File: src/rtl/seq_divider.sv
// Multi-cycle unsigned restoring divider: 2W-bit dividend / W-bit divisor -> W-bit q, r.
// One quotient bit per clock; b==0 and quotient overflow finish immediately.
module seq_divider #(
  parameter int W = 32
) (
  input  logic           clk,
  input  logic           rst,
  input  logic           req,
  input  logic [2*W-1:0] a,
  input  logic [W-1:0]   b,
  output logic [W-1:0]   q,
  output logic [W-1:0]   r,
  output logic           dz,
  output logic           ovf,
  output logic           rdy
);

  localparam int CW = $clog2(W);

  typedef enum logic [1:0] {IDLE, RUN, DONE} state_t;

  state_t        state, state_nxt;
  logic [CW-1:0] cnt;
  logic [W:0]    pr;
  logic [W-1:0]  lo;
  logic [W-1:0]  qacc;
  logic [W-1:0]  dvs;

  logic [W:0]    diff;
  logic [W:0]    pr_nxt;
  logic          qbit;
  logic          special;
  logic          last;

  always_comb begin
    // pr always stays below dvs, so the trial difference fits in W+1 bits
    qbit    = ({pr, lo[W-1]} >= {2'b00, dvs});
    diff    = {pr[W-1:0], lo[W-1]} - {1'b0, dvs};
    pr_nxt  = qbit ? diff : {pr[W-1:0], lo[W-1]};
    special = (b == '0) || (a[2*W-1:W] >= b);
    last    = (cnt == CW'(W - 1));
  end

  always_comb begin
    state_nxt = state;
    rdy       = 1'b0;
    case (state)
      IDLE: if (req) state_nxt = special ? DONE : RUN;
      RUN:  if (last) state_nxt = DONE;
      DONE: begin
        rdy       = 1'b1;
        state_nxt = IDLE;
      end
      default: state_nxt = IDLE;
    endcase
  end

  always_ff @(posedge clk) begin
    if (rst) begin
      state <= IDLE;
      cnt   <= '0;
      pr    <= '0;
      lo    <= '0;
      qacc  <= '0;
      dvs   <= '0;
      q     <= '0;
      r     <= '0;
      dz    <= 1'b0;
      ovf   <= 1'b0;
    end else begin
      state <= state_nxt;
      case (state)
        IDLE: begin
          if (req) begin
            dvs  <= b;
            lo   <= a[W-1:0];
            pr   <= {1'b0, a[2*W-1:W]};
            qacc <= '0;
            cnt  <= '0;
            if (special) begin
              q   <= '1;
              r   <= a[W-1:0];
              dz  <= (b == '0);
              ovf <= (b != '0);
            end
          end
        end
        RUN: begin
          pr   <= pr_nxt;
          lo   <= {lo[W-2:0], 1'b0};
          qacc <= {qacc[W-2:0], qbit};
          cnt  <= last ? '0 : cnt + 1'b1;
          if (last) begin
            q   <= {qacc[W-2:0], qbit};
            r   <= pr_nxt[W-1:0];
            dz  <= 1'b0;
            ovf <= 1'b0;
          end
        end
        default: ;
      endcase
    end
  end

endmodule

File: config.mk
export PLATFORM = asap7
export DESIGN_NAME = seq_divider
export DESIGN_NICKNAME = d
export VERILOG_FILES = /design/src/rtl/seq_divider.sv
export SDC_FILE = /design/constraint.sdc
export NUM_CORES = 1
export LEC_CHECK = 0
export BUFFER_PORTS_ARGS = -buffer_cell BUFx2_ASAP7_75t_R
export CAP_MARGIN = 10
export CORE_MARGIN = 1
export CORE_UTILIZATION = 45
export CORNER = TC
export CTS_BUF_LIST = BUFx4_ASAP7_75t_R BUFx8_ASAP7_75t_R BUFx16f_ASAP7_75t_R
export DETAILED_ROUTE_END_ITERATION = 8
export PLACE_DENSITY_LB_ADDON = 0.15
export SYNTH_ARGS = -nofsm -noshare
export SYNTH_HDL_FRONTEND = slang
export SYNTH_SLANG_ARGS = --single-unit
File: constraint.sdc
# times in ps, capacitances in fF
create_clock -name clk -period 500 [get_ports clk]
set_input_delay 25 -clock clk [delete_from_list [all_inputs] [get_ports clk]]
set_output_delay 25 -clock clk [all_outputs]
set_load 0.5 [all_outputs]
# Word-level counts from Yosys, hierarchy flattened
# Cells that the tools add are included.
# classes
n_mux	30
n_eq_ne	6
add_sub_neg	2
n_lt_le_gt_ge	2
n_reduce_logical	9
# op_table
op	n
$mux 32	7
$pmux 32 s2	3
$mux 33	2
$pmux 33 s2	1
$pmux 31 s2	1
$ge 34x32->1	1
$sub 33x32->33	1
$ge 32x32->1	1
$logic_not 32->1	1
$reduce_bool 32->1	1
$mux 31	1
$mux 5	2
$pmux 5 s2	1
$mux 1	6
$mux 2	3
$ne 2x2->1 const B	3
$reduce_and 2->1	3
$add 5x1->5 const B	1
$eq 5x5->1 const B	1
$pmux 1 s2	2
$pmux 2 s2	1
$reduce_and 4->1	1
$eq 2x1->1 const B	1
$eq 2x2->1 const B	1
3 further kinds	3
# word_totals
reg_bits	201
wordCells	59

# Logic depth before layout (Yosys ltp)
# Gate-level depths: netlist of run 1.
# logic_depth
ltp_word	5
ltp_mapped	16
ltp_nobuf	12

# Worst setup path before layout of run 1
# OpenSTA, ideal clock, no wires.
# synth_timing
kind	reg2reg
start	register dvs[0]
end	register pr[24]
path_slack_ps	30.0
required_time_ps	479.4
n_path_buf	3
t_arrival_ps	449.4
stages_incl_launch_ff	16
setup_ps	20.6
period_less_slack_ps	470.0
cell_sequence	DFFHQNx1 INVx1 AND2x2 FAx1 MAJx2 OA211x2 BUFx6f OAI21x1 AOI21x1 OR5x1 BUFx6f AND2x4 BUFx6f OA211x2 OR3x1 AOI221x1
# synth_via
elab_chain_cells	3
word_cells_on_any_way	4
cone_classes	add/sub: 1; order compare: 1; mux: 2
# synth_rtl
element	line	source
start: declaration	27	logic [W-1:0] dvs;
start signal: assignment	65	dvs <= '0;
start signal: assignment	75	dvs <= b;
$sub 33x32->33 / $ge 34x32->1 (equally long branches)	38, 37	
$mux 33 *	39	pr_nxt = qbit ? diff : {pr[W-1:0], lo[W-1]};
$pmux 33 s2 *	72	case (state)
end signal: assignment	77	pr <= {1'b0, a[2*W-1:W]};
end signal: assignment	89	pr <= pr_nxt;
end: declaration	24	logic [W:0] pr;
# Every way passes the cells marked *; elsewhere a longest branch is shown, timed or not.
# A chain may end at the register's enable or synchronous reset.

# Final worst setup path of run 1
# layout_timing
start	register dvs[0]
end	register r[1]
# layout_via
elab_chain_cells	4
word_cells_on_any_way	5
cone_classes	add/sub: 1; order compare: 1; mux: 3
# layout_rtl
element	line	source
$sub 33x32->33 / $ge 34x32->1 (equally long branches)	38, 37	
$mux 33 *	39	
$mux 32 *	93	if (last) begin
$pmux 32 s2 *	72	
end signal: assignment	82	r <= a[W-1:0];
end signal: assignment	95	r <= pr_nxt[W-1:0];
end: declaration	12	output logic [W-1:0] r,
# Every way passes the cells marked *; elsewhere a longest branch is shown, timed or not. The select of a mux whose other input is x is not followed.

==> results of run 1 <==
==> cells in the mapped netlist (8+ instances only) <==
library cell	n	area, sq um
AO22x1	17	2.231
OR2x2	11	0.9623
AND4x1	17	1.735
AND5x1	8	0.9331
AND2x2	99	8.661
XNOR2x2	68	10.91
AO221x1	19	2.770
AOI221x1	24	4.899
DFFHQNx1	201	58.61
NOR2x1	11	0.9623
AO32x1	39	4.549
AO21x1	97	8.486
BUFx3	9	0.7873
OR4x1	10	1.021
MAJx2	13	1.706
NAND2x1	83	7.261
OR3x1	51	4.461
OA211x2	146	17.03
AOI21x1	32	3.732
AOI211x1	38	6.648
BUFx2	102	7.436
AND3x1	41	3.587
OA21x2	85	8.675
INVx1	196	8.573
OAI21x1	23	2.683
==> registers in the layout, summed over array words and instances, names as in the netlist <==
name / count
cnt: 5
dvs: 32
dz: 1
lo: 32
ovf: 1
pr: 33
q: 32
qacc: 31
r: 32
state: 2
==> cell type report <==
class                   instances  area, sq um  area share
multi-input cells             984        112.3      0.5002
repair buffers                454        34.07      0.1517
inverters                     196        8.602     0.03831
flip-flops and latches        201        58.61      0.2610
clock buffers                  38        6.138     0.02734
clock inverters                 7       0.4374    0.001948
well taps                     150        4.374     0.01948
==> metal layers <==
| layer | vias to the layer above | wire length [um] |
|---|---|---|
| M6 | 0 | 0 |
| M5 | 0 | 170 |
| M3 | 910 | 2826 |
| M1 | 6072 | - |
| M2 | 8938 | 1982 |
| M7 | - | 0 |
| M4 | 163 | 427 |
==> cells by family after synthesis <==
kind of cell	after synthesis
AOI/OAI and AO/OA	547
and+or+nand+nor	344
buffers and inverters	310
DFF	201
xor gates and xnor gates	78
adders and majority gates	14
==> metrics by stage <==
stage	cells	utilization
2_1_floorplan	1494	-
5_1_grt	2030	0.5447
3_5_place_dp	1733	0.4835
3_3_place_gp	1733	0.4835
4_1_cts	2017	0.5418
6_report	2030	0.5447
==> timing repair <==
action / CTS / global route
hold buffers: 239 / 11
resized for setup: 0 / 5
hold endpoints to repair: 130 / 13
setup buffers: 0 / 1
setup endpoints to repair: 0 / 7
==> where the power goes <==
| part | switching (W) | total (W) | internal (W) |
|---|---|---|---|
| clock network | 0.000182 | 0.000419 | 0.000237 |
| logic | 0.000472 | 0.000948 | 0.000476 |
| registers | 0.0000522 | 0.000630 | 0.000577 |
==> critical path: stages, from the launching register on <==
cell	delay [ps]
DFFHQNx1	55
INVx1	16
AND2x2	24
FAx1	26
MAJx2	38
OA211x2	42
OAI21x1	28
AOI21x1	23
OR5x2	67
BUFx3	35
AO21x2	41
OA22x2	35
AOI221x1	15
BUFx2	23
==> path summary, 6_finish.rpt <==
path	cells after the start	to	slack [ps]	startpoint
setup / recovery	13	r[1]	15	dvs[0]
hold / removal	5	pr[1]	3	a[33]
setup reg to reg	13	r[1]	15	dvs[0]
hold reg to reg	1	lo[13]	51	lo[12]
==> summary.txt, run 1 <==
Final HPWL DP -> 3801 um
Netlist cell types -> 42
Post-Place Worst Slack -> 20.81 ps
Grt total ovfl -> 0
Grt M2 use -> 0.2759
CTS buffer count -> 26
Worst setup EP type -> flip-flop
Post-Syn Area -> 187.8 sq um
H-tree level count -> 1
Rows -> 75
Filler cell count -> 2293
Vias -> 16083
Die ar. -> 503.1 sq um
Min Hold Slack -> 2.846 ps
Simple-Gate Fraction of Synth Area -> 0.1664
Final ANT Viol Nets -> 0
Setup TNS -> 0 ps
Root Buffer -> BUFx4
Peak supply drop -> 2870 uV
Path type of the worst min-delay path -> in2reg
DRC Markers -> 0
Adder-cell share of the synthesized area -> 0.01017
Post-synthesis compound-gate area fraction -> 0.3526
First-pass GRT wire length -> 8135 um
Worst-skew pair later-pin latency -> 103 ps
F_max -> 2060 MHz
Post-layout min period -> 485.5 ps
Ys flop type -> DFFHQNx1
Die Y -> 22.43 um
Xor/xnor share of the synthesized area -> 0.06699
Vias/cell -> 7.923
Starting Density -> 0.4556
Setup slack after layout -> 14.53 ps
Routed wire per std cell -> 2.664 um
Ys Warns -> 1
Clock Sink Count -> 201
Period utilization -> 0.9709
Busiest layer in global routing -> M3
P per Cell Area -> 8892 nW/um^2
Status -> finished clean
Mapped Nets -> 1594
Growth of design area from synthesis to finish -> 19.55%
Max-cap check violation count -> 0
Worst Max-Slew Pin Slew -> 253.6 ps
M3 usage -> 0.2814
Routed wire length -> 5408 um
Clk buf depth -> 3
Max Slew Vio Count -> 0
Avg Cell Area, Syn -> 0.1257 sq um
Cell area after layout -> 224.5 sq um
Gate Count Post-Synth -> 1494
Total power -> 0.001997 W
Main combinational cell family by area after synthesis -> compound AO/OA/AOI/OAI gates
Overall routing resource usage -> 0.1263
Most common cell after layout, fill and taps aside -> BUFx2
GPL Wtd Cong -> 0.6203
Flops & latches, synth -> 201
Leak Pwr -> 188.4 nW
Clock slew seen by the registers of the worst setup and hold paths -> 16 ps
RSZ-0062 raised after global routing -> false
Critical path class -> reg2reg
Layout Skew -> 8.802 ps
Number of global-route vias before repair -> 14859
Post-Place Cell Area -> 199.3 sq um
Seq/Total Area, Yosys -> 0.3120
Final setup viols -> 0
Hold Vio Cnt, Final -> 0
Chip width -> 22.43 um
Nets -> 1963
Relative slew slack -> 0.2076
WP data required -> 587 ps
CP arrival -> 572 ps
DR iter-0 viols -> 426
CTS tree -> built
Largest net degree at the start of global routing -> 82
Core Footprint -> 412.3 sq um
Ratio of cells with drive above 1 in the final layout -> 0.5053
Io pins -> 166
Share of flip-flops with an asynchronous set or reset -> 0
DRT Pass-1 Iters -> 5
CP max FO -> 10
Worst Setup Start Kind -> flip-flop
Most frequent cells in the layout -> BUFx2 (415), DFFHQNx1 (201), INVx1 (195)
M4 Usage GRT -> 0.02527
Antenna cell count -> 0
Input/output buffers -> 165
Note: power is estimated with default switching activity, not from simulation.
==> inputs of run 2 (changes only) <==
--- a/config.mk
+++ b/config.mk
@@ -12,7 +12,9 @@
 export CORNER = TC
 export CTS_BUF_LIST = BUFx4_ASAP7_75t_R BUFx8_ASAP7_75t_R BUFx16f_ASAP7_75t_R
 export DETAILED_ROUTE_END_ITERATION = 8
+export GPL_TIMING_DRIVEN = 0
 export PLACE_DENSITY_LB_ADDON = 0.15
 export SYNTH_ARGS = -nofsm -noshare
 export SYNTH_HDL_FRONTEND = slang
 export SYNTH_SLANG_ARGS = --single-unit
+export TNS_END_PERCENT = 10
==> run 2 against run 1 <==
Compared with the run above:
- global-route usage is 1.1 points higher
- largest power group unchanged
- die area unchanged
- highest routed layer is now M7
- utilization up 1.3 points
- count of clock-buffer cells in the layout increased by 2
==> summary.txt, run 2 (synthesized netlist as in run 1, its figures left out) <==
Die Y -> 22.43 um (unchanged)
Vias/cell -> 8.040 (+1.5%)
RSZ-0062 raised after global routing -> false
P per Cell Area -> 8829 nW/um^2 (-0.71%)
Max Slew Vio Count -> 0 (unchanged)
Core Footprint -> 412.3 sq um (unchanged)
Hold Vio Cnt, Final -> 0 (unchanged)
DRC Markers -> 0 (unchanged)
Largest net degree at the start of global routing -> 14 (-83%)
Overall routing resource usage -> 0.1369 (+0.01067)
Vias -> 16996 (+5.7%)
Most common cell after layout, fill and taps aside -> BUFx2
Layout Skew -> 8.373 ps (-0.4292 ps)
H-tree level count -> 1 (unchanged)
Reg2reg setup slack -> 15 ps (about the same)
Clock slew seen by the registers of the worst setup and hold paths -> 16 ps (about the same)
Setup slack after layout -> 14.69 ps (+0.1601 ps)
Period utilization -> 0.9706 (about the same)
Routed wire length -> 5936 um (+9.8%)
Starting Density -> 0.4556 (unchanged)
Most frequent cells in the layout -> BUFx2 (522), DFFHQNx1 (200), INVx1 (195)
Worst-skew pair later-pin latency -> 104 ps (about the same)
Clk buf depth -> 3 (unchanged)
Hold Crit Endpoint -> pr[24]
M4 Usage GRT -> 0.02973 (+0.004455)
Routed wire per std cell -> 2.808 um (+5.4%)
Grt M2 use -> 0.3088 (+0.03289)
Input/output buffers -> 164 (-0.61%)
Footprint of the multi-input gates -> 112.0 sq um (-0.23%)
CTS tree -> built
Post-Place Cell Area -> 204.2 sq um (+2.4%)
Busiest layer in global routing -> M2
Ratio of cells with drive above 1 in the final layout -> 0.5255 (+0.02014)
Number of global-route vias before repair -> 15266 (+2.7%)
Final ANT Viol Nets -> 0 (unchanged)
Grt total ovfl -> 0 (unchanged)
Final core utilization -> 0.5577 (+0.01301)
Nets -> 2048 (+4.3%)
First-pass GRT wire length -> 8595 um (+5.7%)
Post-Place Cells -> 1808 (+4.3%)
Filler cell count -> 2238 (-2.4%)
FF+latch area -> 58.63 sq um (about the same)
F_max -> 2061 MHz (about the same)
Worst Max-Slew Pin Slew -> 134.7 ps (-118.9 ps)
Final HPWL DP -> 4458 um (+17%)
Reg2reg end -> r[24]
Start point of the worst min-delay path -> a[56]
Critical path class -> reg2reg
Antenna cell count -> 0 (unchanged)
M3 usage -> 0.2895 (+0.008144)
Status -> finished clean
Path type of the worst min-delay path -> in2reg
Io pins -> 166 (unchanged)
Post-layout min period -> 485.3 ps (-0.1601 ps)
Final setup viols -> 0 (unchanged)
Chip width -> 22.43 um (unchanged)
Largest register FFs -> 33 (unchanged)
Peak supply drop -> 2752 uV (-4.1%)
WP data required -> 583 ps (-3 ps)
DR iter-0 viols -> 406 (-4.7%)
Clock Sink Count -> 201 (unchanged)
Worst setup EP type -> flip-flop
GPL Wtd Cong -> 0.6210 (+0.11%)
Layout Cells excl Fill -> 2114 (+4.1%)
Rows -> 75 (unchanged)
Leak Pwr -> 193.7 nW (+2.8%)
Relative slew slack -> 0.5792 (+0.3717)
Die ar. -> 503.1 sq um (unchanged)
Growth of design area from synthesis to finish -> 22.40%
Most flop-heavy register -> pr
Post-Place Worst Slack -> -18.25 ps (-39.06 ps)
CP max FO -> 10 (unchanged)
CP arrival -> 568 ps (-4 ps)
DRT Pass-1 Iters -> 4 (-1)
Root Buffer -> BUFx4
Path depth of the worst reg2reg path -> 15 (+2)
CTS buffer count -> 26 (unchanged)
Worst Setup Start Kind -> flip-flop
Max-cap check violation count -> 0 (unchanged)
Hold Path Depth -> 6 (+1)
Cell area after layout -> 229.9 sq um (+2.4%)
R2r startpoint -> dvs[0]
==> run 2: cell count changes in the layout (fill, tap and decap cells not counted), moves of 2 or more <==
cell and change:
BUFx8 -2, BUFx3 -18, BUFx6f -4, INVx3 -2
BUFx4 +4, BUFx2 +107
==> run 2: routing by layer <==
metal / vias to the layer above / wire length (um)
M3: 1209 / 2930
M7: - / 3
M4: 199 / 590
M2: 9342 / 2181
M6: 2 / 0
M1: 6240 / -
M5: 4 / 229
==> run 2: worst max path at each step <==
stage	start	endpoint	slack, ps	cells after the start
2_1_floorplan	dvs[0]	pr[24]	30	15
3_3_place_gp	lo[31]	r[3]	-18	15
3_5_place_dp	lo[31]	r[3]	-18	15
4_1_cts	dvs[0]	r[30]	5	15
5_1_grt	dvs[0]	r[24]	2	15
6_report	dvs[0]	r[24]	15	15
==> run 2: what timing repair did <==
item                                   CTS  global route
pin swaps                                0             5
endpoints found under the hold margin  132            15
gates resized for setup                  3             1
hold buffers                           242            14
setup buffers                            3             3
cloned                                   0             0
setup endpoints to repair               46            22
==> run 2: worst max-delay path, cell delays in order (launching register included) <==
cell and delay [ps]:
DFFHQNx1 57, INVx2 18, AND2x2 25, FAx1 23, MAJx2 37, OA211x2 33, BUFx6f 21, OAI21x1 21
AOI21x1 16, OR5x1 44, BUFx6f 24, AND2x4 22, BUFx6f 22, OA211x2 39, OR3x1 40, AOI221x1 19
==> run 2: where the power goes <==
part           internal [W]  total (W)  switching (W)  leakage [nW]
clock network      0.000236   0.000417       0.000181          8.50
logic              0.000492   0.000987       0.000494           140
registers          0.000578   0.000626      0.0000486          45.2
==> run 2: final cells by class <==
type / count / area share
multi-input cells: 983 / 0.4873
flip-flops and latches: 201 / 0.2550
repair buffers: 426 / 0.1355
well taps: 150 / 0.01902
inverters: 196 / 0.03735
plain buffers: 114 / 0.03780
clock inverters: 4 / 0.001078
clock buffers: 40 / 0.02695
==> run 2: stage by stage <==
step | hold slack, ps | power, W | setup TNS, ps
floorplan | 38.64 | 0.001380 | 0
global placement | 56.01 | 0.001559 | -204.6
detailed placement | 57.06 | 0.001561 | -250.8
CTS | 0.2438 | 0.002011 | 0
global route | 0.09047 | 0.002083 | 0
finish | 3.929 | 0.002030 | 0
